[src/rtl/memory_dump_io.sv]
// memory_dump_io: reads a BRAM region and streams it over the byte TX path as [len_hi, len_lo, payload...].
// Build option DUMP_CHECKSUM_EN appends a one-byte additive checksum of the payload after the last byte.
module memory_dump_io #(
   parameter int RD_LAT    = 1,
   parameter int MAX_BYTES = 65535
) (
   input  logic        CLK,
   input  logic        RSTN,
   input  logic        start,
   input  logic [31:0] base_addr,
   input  logic [15:0] length_in,
   output logic [31:0] BRAM_ADDR,
   output logic        BRAM_EN,
   output logic [3:0]  BRAM_WE,
   input  logic [31:0] BRAM_RDDATA,
   input  logic        io_ready,
   output logic        io_write_req,
   input  logic        io_done,
   output logic [7:0]  io_wdata,
   output logic        busy,
   output logic        done,
   output logic [7:0]  err
);

   typedef enum logic [3:0] {
      ST_IDLE,
      ST_HDR_WAIT,
      ST_HDR_SEND,
      ST_MEM_REQ,
      ST_MEM_WAIT,
      ST_BYTE_WAIT,
      ST_BYTE_SEND,
`ifdef DUMP_CHECKSUM_EN
      ST_CSUM_WAIT,
      ST_CSUM_SEND,
`endif
      ST_FIN
   } state_t;

`ifdef DUMP_CHECKSUM_EN
   localparam state_t ST_TAIL = ST_CSUM_WAIT;
`else
   localparam state_t ST_TAIL = ST_FIN;
`endif

   localparam logic [1:0] LAT = 2'(RD_LAT);

   state_t      state_q, state_d;
   logic [15:0] len_q, len_d;
   logic [15:0] byte_idx_q, byte_idx_d;
   logic [31:0] addr_q, addr_d;
   logic [31:0] word_q, word_d;
   logic [1:0]  lat_cnt_q, lat_cnt_d;
   logic        hdr_lo_q, hdr_lo_d;
   logic        req_q, req_d;
   logic [7:0]  wdata_q, wdata_d;
   logic        busy_q, busy_d;
   logic        done_q, done_d;
   logic [7:0]  err_q, err_d;
`ifdef DUMP_CHECKSUM_EN
   logic [7:0]  csum_q, csum_d;
`endif

   logic [15:0] byte_nxt;
   logic        too_long;
   logic        in_send;
   logic [7:0]  payload_byte;

   assign byte_nxt = byte_idx_q + 16'd1;
   assign too_long = {16'd0, length_in} > 32'(MAX_BYTES);

`ifdef DUMP_CHECKSUM_EN
   assign in_send = (state_q == ST_HDR_SEND) || (state_q == ST_BYTE_SEND) || (state_q == ST_CSUM_SEND);
`else
   assign in_send = (state_q == ST_HDR_SEND) || (state_q == ST_BYTE_SEND);
`endif

   // Payload goes out MSB first within each captured word.
   always_comb begin
      case (byte_idx_q[1:0])
         2'd0:    payload_byte = word_q[31:24];
         2'd1:    payload_byte = word_q[23:16];
         2'd2:    payload_byte = word_q[15:8];
         default: payload_byte = word_q[7:0];
      endcase
   end

   always_comb begin
      state_d    = state_q;
      len_d      = len_q;
      byte_idx_d = byte_idx_q;
      addr_d     = addr_q;
      word_d     = word_q;
      lat_cnt_d  = lat_cnt_q;
      hdr_lo_d   = hdr_lo_q;
      req_d      = 1'b0;
      wdata_d    = wdata_q;
      busy_d     = busy_q;
      done_d     = 1'b0;
      err_d      = err_q;
`ifdef DUMP_CHECKSUM_EN
      csum_d     = csum_q;
`endif
      case (state_q)
         ST_IDLE: begin
            if (start) begin
               if (too_long) begin
                  err_d  = 8'd1;
                  done_d = 1'b1;
               end else begin
                  len_d      = length_in;
                  addr_d     = base_addr & 32'hFFFF_FFFC;
                  byte_idx_d = 16'd0;
                  hdr_lo_d   = 1'b0;
                  busy_d     = 1'b1;
                  err_d      = 8'd0;
`ifdef DUMP_CHECKSUM_EN
                  csum_d     = 8'd0;
`endif
                  state_d    = ST_HDR_WAIT;
               end
            end
         end
         ST_HDR_WAIT: begin
            if (io_ready) begin
               req_d   = 1'b1;
               wdata_d = hdr_lo_q ? len_q[7:0] : len_q[15:8];
               state_d = ST_HDR_SEND;
            end
         end
         ST_HDR_SEND: begin
            if (io_done) begin
               if (!hdr_lo_q) begin
                  hdr_lo_d = 1'b1;
                  state_d  = ST_HDR_WAIT;
               end else if (len_q == 16'd0) begin
                  state_d = ST_TAIL;
               end else begin
                  state_d = ST_MEM_REQ;
               end
            end
         end
         ST_MEM_REQ: begin
            lat_cnt_d = 2'd1;
            state_d   = ST_MEM_WAIT;
         end
         ST_MEM_WAIT: begin
            if (lat_cnt_q == LAT) begin
               word_d  = BRAM_RDDATA;
               addr_d  = addr_q + 32'd4;
               state_d = ST_BYTE_WAIT;
            end else begin
               lat_cnt_d = lat_cnt_q + 2'd1;
            end
         end
         ST_BYTE_WAIT: begin
            if (io_ready) begin
               req_d   = 1'b1;
               wdata_d = payload_byte;
               state_d = ST_BYTE_SEND;
            end
         end
         ST_BYTE_SEND: begin
            if (io_done) begin
               byte_idx_d = byte_nxt;
`ifdef DUMP_CHECKSUM_EN
               csum_d     = csum_q + wdata_q;
`endif
               if (byte_nxt == len_q)            state_d = ST_TAIL;
               else if (byte_nxt[1:0] == 2'd0)   state_d = ST_MEM_REQ;
               else                              state_d = ST_BYTE_WAIT;
            end
         end
`ifdef DUMP_CHECKSUM_EN
         ST_CSUM_WAIT: begin
            if (io_ready) begin
               req_d   = 1'b1;
               wdata_d = csum_q;
               state_d = ST_CSUM_SEND;
            end
         end
         ST_CSUM_SEND: begin
            if (io_done) state_d = ST_FIN;
         end
`endif
         ST_FIN: begin
            busy_d  = 1'b0;
            done_d  = 1'b1;
            state_d = ST_IDLE;
         end
         default: state_d = ST_IDLE;
      endcase
      // A completion with nothing outstanding is flagged but otherwise ignored.
      if (io_done && !in_send) err_d = 8'd2;
   end

   always_ff @(posedge CLK or negedge RSTN) begin
      if (!RSTN) begin
         state_q    <= ST_IDLE;
         len_q      <= '0;
         byte_idx_q <= '0;
         addr_q     <= '0;
         word_q     <= '0;
         lat_cnt_q  <= '0;
         hdr_lo_q   <= 1'b0;
         req_q      <= 1'b0;
         wdata_q    <= '0;
         busy_q     <= 1'b0;
         done_q     <= 1'b0;
         err_q      <= '0;
`ifdef DUMP_CHECKSUM_EN
         csum_q     <= '0;
`endif
      end else begin
         state_q    <= state_d;
         len_q      <= len_d;
         byte_idx_q <= byte_idx_d;
         addr_q     <= addr_d;
         word_q     <= word_d;
         lat_cnt_q  <= lat_cnt_d;
         hdr_lo_q   <= hdr_lo_d;
         req_q      <= req_d;
         wdata_q    <= wdata_d;
         busy_q     <= busy_d;
         done_q     <= done_d;
         err_q      <= err_d;
`ifdef DUMP_CHECKSUM_EN
         csum_q     <= csum_d;
`endif
      end
   end

   // Read strobe and address are decoded from state so the whole request costs one cycle.
   assign BRAM_EN      = (state_q == ST_MEM_REQ);
   assign BRAM_ADDR    = BRAM_EN ? addr_q : 32'd0;
   assign BRAM_WE      = 4'b0000;
   assign io_write_req = req_q;
   assign io_wdata     = wdata_q;
   assign busy         = busy_q;
   assign done         = done_q;
   assign err          = err_q;

endmodule

[config.mk]
export PLATFORM = ihp-sg13g2
export DESIGN_NAME = memory_dump_io
export DESIGN_NICKNAME = d
export VERILOG_FILES = /design/src/rtl/memory_dump_io.sv
export SDC_FILE = /design/constraint.sdc
export NUM_CORES = 1
export LEC_CHECK = 0
export ABC_AREA = 1
export BUFFER_PORTS_ARGS = -buffer_cell sg13g2_buf_2
export CORE_UTILIZATION = 55
export CTS_CLUSTER_DIAMETER = 100
export CTS_CLUSTER_SIZE = 5
export DETAILED_ROUTE_END_ITERATION = 6
export PLACE_DENSITY = 0.81
export SETUP_SLACK_MARGIN = 0.2
export SYNTH_ARGS = -nofsm -noshare
export SYNTH_HDL_FRONTEND = slang
export SYNTH_SLANG_ARGS = --single-unit
[constraint.sdc]
create_clock -name CLK -period 3.58 [get_ports CLK]
set_clock_uncertainty 0.1 [all_clocks]
set_input_delay 0.179 -clock CLK [delete_from_list [all_inputs] [get_ports CLK]]
set_output_delay 0.179 -clock CLK [all_outputs]
set_load 0.02 [all_outputs]
==> results of run 1 <==
## cell type report
| cell class | count | area, um^2 | area share |
|---|---|---|---|
| Clock buffer | 17 | 749 | 0.0543 |
| Inverter | 85 | 472 | 0.0342 |
| Multi-Input combinational cell | 459 | 4560 | 0.330 |
| Sequential cell | 112 | 5490 | 0.397 |
| Tie cell | 13 | 94.3 | 0.00683 |
| Timing Repair Buffer | 236 | 2450 | 0.177 |
## routing by layer
layer / vias up / global-route usage
Metal4: 0 / 0.00601
Metal5: - / 0
Metal1: 2824 / -
Metal3: 205 / 0.156
Metal2: 2616 / 0.281
## cell families after synthesis
| kind of cell | synth area share |
|---|---|
| other | 0.000666 |
| AOI/OAI and AO/OA | 0.148 |
| xor gates and xnor gates | 0.0466 |
| and+or+nand+nor | 0.165 |
| DFF | 0.504 |
| muxes | 0.0583 |
| buffers and inverters | 0.0774 |
## final timing paths
path                       slack [ps]     startpoint             to
min in group asynchronous         350           RSTN     addr_q[27]
max                               560  byte_idx_q[0]     state_q[1]
min reg2reg                       200  byte_idx_q[6]  byte_idx_q[6]
max reg2reg                       560  byte_idx_q[0]     state_q[1]
max in group asynchronous        2120           RSTN     word_q[15]
min                                20   base_addr[8]      addr_q[8]
## where the power goes
| part | switching (mW) | internal (mW) |
|---|---|---|
| clock network | 0.359 | 0.669 |
| registers | 0.271 | 2.50 |
| logic | 0.945 | 0.670 |
| total | 1.57 | 3.84 |
## sequential cells by signal (all words and copies together), names as in the netlist
register	cells
state_q	3
err	1
done	1
byte_idx_q	16
lat_cnt_q	2
len_q	16
io_wdata	8
busy	1
word_q	32
hdr_lo_q	1
addr_q	30
io_write_req	1
## cell usage in the layout, fill, tap and decap left out, drive strengths merged
cell type | netlist | final
nand3b | 1 | 1
nand4 | 10 | 10
nor2b | 4 | 4
xor2 | 3 | 3
xnor2 | 32 | 32
nor4 | 5 | 5
nor2 | 74 | 74
nand3 | 13 | 13
or2 | 1 | 1
a21oi | 43 | 43
dlygate4sd3 | 0 | 56
tielo | 1 | 13
nor3 | 14 | 14
a22oi | 14 | 14
and2 | 1 | 1
dfrbpq | 112 | 112
a221oi | 1 | 1
a21o | 19 | 19
inv | 85 | 85
mux2 | 35 | 35
o21ai | 90 | 90
buf | 45 | 197
nand2b | 10 | 10
nand2 | 89 | 89
## stage by stage
stage                     area (um^2)  cells  worst slack, ps  power (mW)  hold WS [ps]
after floorplan                 11000    714             1100        3.81           167
final                           13800    922              561        5.41          21.1
after detailed placement        12100    848              544        4.30           185
after global routing            13800    922              226        5.68          10.9
after CTS                       13800    920              511        5.37          9.54
after global placement          12100    848              727        4.22           180
## what timing repair did
action	4_1_cts	5_1_grt
setup buffers	0	1
setup endpoints to repair	0	3
endpoints found under the hold margin	55	1
hold buffers	55	1
## worst max-delay path: stages, from the launching register on
cell	delay, ps
dfrbpq_1	250
nand2_1	150
inv_1	190
nand3_1	180
nor2_1	130
nand2_1	150
nor3_1	230
nand2_1	130
nor2_1	120
nand2_1	100
nor2_1	120
inv_1	70
nor3_1	230
nand2_1	130
xor2_1	140
xnor2_1	120
nand3_1	150
a21o_1	150
a22oi_1	60
==> impl_metrics.env, run 1 <==
export IMPL_worstSkewPairLatency_ps=300
export IMPL_synth_cells_most_frequent="dfrbpq_1, o21ai_1, nand2_1"
export IMPL_status="complete, but fails checks"
export IMPL_slew_headroom=0.843
export IMPL_synth_area_per_cell_um2=15.5
export IMPL_vias=5645
export IMPL_synth_seq_cells=112
export IMPL_htree_levels=4
export IMPL_wl_um=24500
export IMPL_p_leak_nw=444
export IMPL_root_buffer="buf_8"
export IMPL_dr_pass1_iters=4
export IMPL_ys_seq_area_frac=0.504
export IMPL_vias_per_cell=6.12
export IMPL_ir_drop_v=0.00488
export IMPL_io_pins=141
export IMPL_die_h_um=176
export IMPL_fillers=816
export IMPL_cts_sinks=112
export IMPL_rsz0062_at_grt="false"
export IMPL_area_growth_pct=26.7
export IMPL_fmax_ghz=0.331
export IMPL_antenna_found_initial=0
export IMPL_crit_required_ps=3640
export IMPL_path_clk_slew_ps=30
export IMPL_metal2_length_um=13100
export IMPL_antenna_left=0
export IMPL_grt_pass1_wl_um=38000
export IMPL_synth_top_cell_by_area="dfrbpq_1"
export IMPL_finalCritPeriodShare=0.843
export IMPL_synth_most_common_cell="dfrbpq_1"
export IMPL_cts_tree="built"
export IMPL_failed_checks="fanout limit"
export IMPL_critPathLaunchType="flop"
export IMPL_critical_path_max_fanout=7
export IMPL_synth_area_mm2=0.0109
export IMPL_synth_cell_types=29
export IMPL_start_util=0.571
export IMPL_max_cap_viol_count=0
export IMPL_top_layer_used="Metal4"
export IMPL_path_class="reg2reg"
export IMPL_taps=0
export IMPL_synthTopCellsByArea="dfrbpq_1, o21ai_1, mux2_1"
export IMPL_yosysTopAreaCellShare=0.504
export IMPL_cts_made_buffers=17
export IMPL_synthCells=702
export IMPL_drtIter0Drc=324
export IMPL_synth_main_ff_cell="dfrbpq_1"
export IMPL_setup_worst_path_end_class="flop"
export IMPL_tightest_slew_ps=394
export IMPL_ctsResizeCount=0
export IMPL_p_per_area_mw_per_mm2=392
export IMPL_ys_warnings_count=1
export IMPL_drc=0
export IMPL_wl_per_cell_um=26.6
export IMPL_hp_class="in2reg"
export IMPL_rows=36
export IMPL_hpwlAfterDp_um=17900
export IMPL_overflow=0
export IMPL_setup_tns_ps=0
export IMPL_fin_crit_ps=3020
export IMPL_gp_congestion=0.564
export IMPL_grt_pass1_vias=5723
export IMPL_finalHoldViolations=0
export IMPL_rr_worst_depth=18
export IMPL_wl_metal3_um=10000
export IMPL_worstPathArrival_ps=3080
export IMPL_setup_violations=0
export IMPL_finalNetCount=1009
export IMPL_min_path_cells=3
export IMPL_grt_total_usage=0.107
export IMPL_slew_viol_final=0
export IMPL_clock_path_buffers=2
export IMPL_fp_coreArea_mm2=0.0191
export IMPL_antenna_cells=0
export IMPL_drv_fanout=1
export IMPL_grt_max_degree=17
export IMPL_io_buffers=125
export IMPL_dieWidth_um=176
export IMPL_wl_metal4_um=1330
export IMPL_final_util=0.724
export IMPL_drive_above_1_share=0.167
export IMPL_dieArea_mm2=0.0309
Power figures use the tool's default switching activity.
==> run 2, diff against run 1 <==
ABC_AREA = 0   (was 1)
CORE_UTILIZATION = 56   (was 55)
clock period = 2.9 ns   (was 3.58 ns; I/O delays follow)
==> impl_metrics.env, run 2 <==
export IMPL_status="complete, but fails checks"
export IMPL_failed_checks="fanout limit"
export IMPL_largest_register_ffs=32
export IMPL_cts_setup_buffers=0
export IMPL_drc=0
export IMPL_synth_top_cell_by_area="dfrbpq_1"
export IMPL_critPathMaxStageDelay_ps=350
export IMPL_final_cell_mix="buf_2, dfrbpq_1, o21ai_1"
export IMPL_synth_cells_most_frequent="dfrbpq_1, o21ai_1, buf_1"
export IMPL_synthCells=719
export IMPL_ys_seq_area_frac=0.469
export IMPL_slew_viol_final=0
export IMPL_ys_warnings_count=1
export IMPL_drv_fanout=1
export IMPL_path_class="reg2reg"
export IMPL_slew_headroom=0.846
export IMPL_ir_drop_v=0.0103
export IMPL_start_util=0.581
export IMPL_metal2_length_um=15700
export IMPL_p_seq_frac=0.500
export IMPL_reg_top3="word_q (32), addr_q (30)"
export IMPL_area_growth_pct=26.9
export IMPL_grt_pass1_wl_um=44800
export IMPL_worstSkewPairLatency_ps=300
export IMPL_worstPathArrival_ps=2100
export IMPL_antenna_cells=0
export IMPL_p_leak_nw=459
export IMPL_hold_slack_ps=15.7
export IMPL_p_per_area_mw_per_mm2=451
export IMPL_io_pins=141
export IMPL_die_h_um=180
export IMPL_htree_levels=4
export IMPL_cts_made_buffers=17
export IMPL_p_sw_mw=1.96
export IMPL_io_buffers=125
export IMPL_crit_required_ps=2970
export IMPL_p_comb_frac=0.313
export IMPL_grt_max_degree=17
export IMPL_final_util=0.738
export IMPL_p_clk_frac=0.187
export IMPL_critical_path_top_delay_family="buffers and inverters"
export IMPL_clock_path_buffers=2
export IMPL_vias_per_cell=6.77
export IMPL_critical_path_max_fanout=8
export IMPL_synth_most_common_cell="dfrbpq_1"
export IMPL_rsz0062_at_grt="false"
export IMPL_critPathLaunchType="flop"
export IMPL_max_cap_viol_count=0
export IMPL_drive_above_1_share=0.154
export IMPL_hpwlAfterDp_um=19700
export IMPL_grt_total_usage=0.122
export IMPL_synth_main_ff_cell="dfrbpq_1"
export IMPL_synth_area_per_cell_um2=16.3
export IMPL_setup_tns_ps=0
export IMPL_drtIter0Drc=614
export IMPL_synthTopCellsByArea="dfrbpq_1, mux2_1, o21ai_1"
export IMPL_path_clk_slew_ps=30
export IMPL_finalHoldViolations=0
export IMPL_synth_cell_types=32
export IMPL_finalNetCount=1037
export IMPL_grt_pass1_vias=6316
export IMPL_root_buffer="buf_8"
export IMPL_fp_coreArea_mm2=0.0201
export IMPL_wl_um=29600
export IMPL_dieWidth_um=180
export IMPL_yosysTopAreaCellShare=0.469
export IMPL_fin_crit_ps=2030
export IMPL_critPathBufInv=3
export IMPL_tightest_slew_ps=386
export IMPL_cts_tree="built"
export IMPL_wl_per_cell_um=31.2
export IMPL_fmax_ghz=0.493
export IMPL_wl_metal3_um=11900
export IMPL_hp_class="in2reg"
export IMPL_taps=0
export IMPL_dieArea_mm2=0.0323
export IMPL_rows=37
export IMPL_antenna_left=0
export IMPL_wl_metal4_um=1970
export IMPL_worstPathCellList="nand2b_1, nor3_1, buf_1, buf_1, buf_1, mux2_1"
export IMPL_p_sw_frac=0.292
export IMPL_vias=6430
export IMPL_fin_area_mm2=0.0149
export IMPL_dr_pass1_iters=4
export IMPL_synth_seq_cells=112
export IMPL_overflow=0
export IMPL_cts_sinks=112
export IMPL_antenna_found_initial=0
export IMPL_cp_slowest_cell="nor3_1"
export IMPL_p_int_mw=4.74
export IMPL_finalCritPeriodShare=0.700
export IMPL_layout_commonest_cell="buf_2"
export IMPL_synth_area_mm2=0.0117
export IMPL_crit_path_frequent_cell="buf_1"
export IMPL_setup_violations=0
export IMPL_top_layer_used="Metal5"
export IMPL_gp_congestion=0.533
export IMPL_place_area_mm2=0.0129
export IMPL_top_register="word_q"
export IMPL_setup_worst_path_end_class="flop"
[run 2: repair_timing]
item / in CTS / in global routing
hold endpoints to repair: 75 / 4
resized for setup: 0 / 0
endpoints found under the setup margin: 0 / 0
hold buffers: 71 / 4
[run 2: logic make-up (layout without fill, tap and decap cells)]
logic type	after synthesis	in the layout	share of synthesized area
multiplexers	61	61	0.108
AO/OA/AOI/OAI	174	174	0.143
other	1	13	0.000620
XOR/XNOR	14	14	0.0174
AND/OR/NAND/NOR	258	258	0.200
buffers and inverters	99	318	0.0626
flip-flops	112	112	0.469
[run 2: area by class of cell]
| type | count | area [um^2] |
|---|---|---|
| timing repair buffer | 275 | 2900 |
| multi-input combinational | 507 | 5480 |
| sequential | 112 | 5490 |
| clock buffer | 17 | 749 |
| fill | 819 | 5280 |
| tie | 13 | 94.3 |
| inverter | 26 | 142 |
[run 2: metrics by stage]
| stage | total power, mW | setup WS (ps) | instances |
|---|---|---|---|
| 2_1_floorplan | 4.67 | 1360 | 731 |
| 3_3_place_gp | 5.16 | 1030 | 858 |
| 3_5_place_dp | 5.27 | 962 | 858 |
| 4_1_cts | 6.61 | 932 | 946 |
| 5_1_grt | 7.01 | 740 | 950 |
| 6_report | 6.70 | 871 | 950 |
[run 2: final timing paths]
path	from	end	slack [ps]	cells after the start
setup / recovery	state_q[0]	word_q[18]	870	6
hold / removal	base_addr[19]	addr_q[19]	20	3
setup reg to reg	state_q[0]	word_q[18]	870	6
hold reg to reg	io_wdata[4]	io_wdata[4]	180	2
max in group asynchronous	RSTN	len_q[10]	1490	5
min in group asynchronous	RSTN	word_q[19]	380	2
[run 2: power groups by stage]
stage               logic (mW)  clock network, mW  registers [mW]
finish                    2.09               1.25            3.35
CTS                       2.02               1.26            3.32
global placement          1.86                  0            3.30
floorplan                 1.46                  0            3.22
global route              2.28               1.32            3.41
detailed placement        1.94                  0            3.33
[run 2: routing by layer]
layer / GRT usage / vias to the layer above
Metal1: - / 3077
Metal2: 0.327 / 3056
Metal3: 0.170 / 290
Metal4: 0.0101 / 7
Metal5: 0 / -
[run 2: worst min-delay path: stages]
cell and delay, ps:
buf_2 60, o21ai_1 100, a22oi_1 60
==> run 3, diff against run 2 <==
clock period = 2.03 ns   (was 2.9 ns; I/O delays follow)
==> impl_metrics.env, run 3 (synthesis results as in run 2) <==
export IMPL_setup_tns_ps=0
export IMPL_largest_register_ffs=32
export IMPL_antenna_found_initial=0
export IMPL_finalNetCount=1053
export IMPL_antenna_left=0
export IMPL_fmax_ghz=0.577
export IMPL_dieWidth_um=180
export IMPL_dieArea_mm2=0.0323
export IMPL_ir_drop_v=0.0215
export IMPL_status="complete, but fails checks"
export IMPL_slew_viol_final=0
export IMPL_tightest_slew_ps=404
export IMPL_rows=37
export IMPL_cts_tree="built"
export IMPL_gp_congestion=0.540
export IMPL_slew_headroom=0.839
export IMPL_setup_worst_path_end_class="flop"
export IMPL_drv_fanout=1
export IMPL_clock_path_buffers=2
export IMPL_failed_checks="fanout limit"
export IMPL_power_total_mw=9.61
export IMPL_instances_no_fill=966
export IMPL_grt_pass1_wl_um=45500
export IMPL_cts_sinks=112
export IMPL_vias_per_cell=6.77
export IMPL_vias=6539
export IMPL_taps=0
export IMPL_p_per_area_mw_per_mm2=639
export IMPL_grt_max_degree=17
export IMPL_antenna_cells=0
export IMPL_hpwlAfterDp_um=19600
export IMPL_pre_cts_ws_ps=338
export IMPL_hp_class="in2reg"
export IMPL_reg_top3="word_q (32), addr_q (30)"
export IMPL_drtIter0Drc=637
export IMPL_drive_above_1_share=0.154
export IMPL_fin_crit_ps=1730
export IMPL_critPathMaxStageDelay_ps=240
export IMPL_critical_path_max_fanout=6
export IMPL_worstSkewPairLatency_ps=290
export IMPL_path_clk_slew_ps=30
export IMPL_p_leak_nw=458
export IMPL_htree_levels=4
export IMPL_dr_pass1_iters=5
export IMPL_drc=0
export IMPL_max_cap_viol_count=0
export IMPL_grt_pass1_vias=6306
export IMPL_grt_total_usage=0.125
export IMPL_critPathLaunchType="flop"
export IMPL_rsz0062_at_grt="false"
export IMPL_die_h_um=180
export IMPL_crit_required_ps=2090
export IMPL_cts_made_buffers=17
export IMPL_wl_per_cell_um=31.1
export IMPL_setup_violations=0
export IMPL_overflow=0
export IMPL_dpl_cell_count=866
export IMPL_layout_commonest_cell="buf_2"
export IMPL_io_buffers=125
export IMPL_finalHoldViolations=0
export IMPL_finalCritPeriodShare=0.853
export IMPL_worstPathCellList="nand4_1, buf_1, buf_1, nor4_1, a21oi_1, a22oi_1, nand4_1, a21oi_1"
export IMPL_io_pins=141
export IMPL_root_buffer="buf_8"
export IMPL_top_register="word_q"
export IMPL_wl_um=30000
export IMPL_path_class="reg2reg"
export IMPL_start_util=0.581
export IMPL_final_cell_mix="buf_2, dfrbpq_1, o21ai_1"
export IMPL_hold_slack_ps=28.0
export IMPL_fp_coreArea_mm2=0.0201
export IMPL_setup_ws_ps=298
export IMPL_area_growth_pct=28.5
export IMPL_cp_slowest_cell="dfrbpq_1"
export IMPL_worstPathArrival_ps=1790
[run 3: final timing paths]
| path | from | end | slack (ps) | depth (start not counted) |
|---|---|---|---|---|
| max reg2reg | byte_idx_q[6] | state_q[1] | 300 | 8 |
| max | byte_idx_q[6] | state_q[1] | 300 | 8 |
| min reg2reg | io_wdata[2] | io_wdata[2] | 180 | 2 |
| max in group asynchronous | RSTN | word_q[1] | 820 | 5 |
| min in group asynchronous | RSTN | byte_idx_q[14] | 350 | 2 |
| min | start | hdr_lo_q | 30 | 4 |
[run 3: power breakdown]
part / total [mW] / switching, mW / internal [mW]
logic: 3.02 / 1.63 / 1.39
registers: 4.79 / 0.551 / 4.24
clock network: 1.80 / 0.619 / 1.18
total: 9.61 / 2.80 / 6.80
[run 3: cell type report]
class                   instances  area [um^2]
fillers                       777         5090
clock buffers                  17          749
tie cells                      13         94.3
flip-flops and latches        112         5490
multi-input cells             507         5490
inverters                      26          142
repair buffers                291         3080
[run 3: critical path, delay by kind of cell (launching register included)]
family,cells,cell delay (ps)
flops,1,240
simple gates,3,650
compound gates,3,320
buf+inv,2,310
[run 3: layer usage]
| metal | track usage | part of all wire | vias up | wire, um |
|---|---|---|---|---|
| Metal1 | - | - | 3097 | - |
| Metal2 | 0.347 | 0.54 | 3118 | 16100 |
| Metal3 | 0.168 | 0.40 | 324 | 12000 |
| Metal4 | 0.00323 | 0.066 | 0 | 1980 |
| Metal5 | 0 | 0 | - | 0 |
[run 3: timing repair]
item / CTS / global route
endpoints found under the hold margin: 85 / 0
gates resized for setup: 0 / 1
endpoints found under the setup margin: 0 / 2
setup buffers: 0 / 2
hold buffers: 81 / 0
[run 3: stage by stage]
stage,util,area [um^2]
2_1_floorplan,-,11800
3_3_place_gp,0.643,12900
3_5_place_dp,0.643,12900
4_1_cts,0.746,15000
5_1_grt,0.747,15000
6_report,0.747,15000
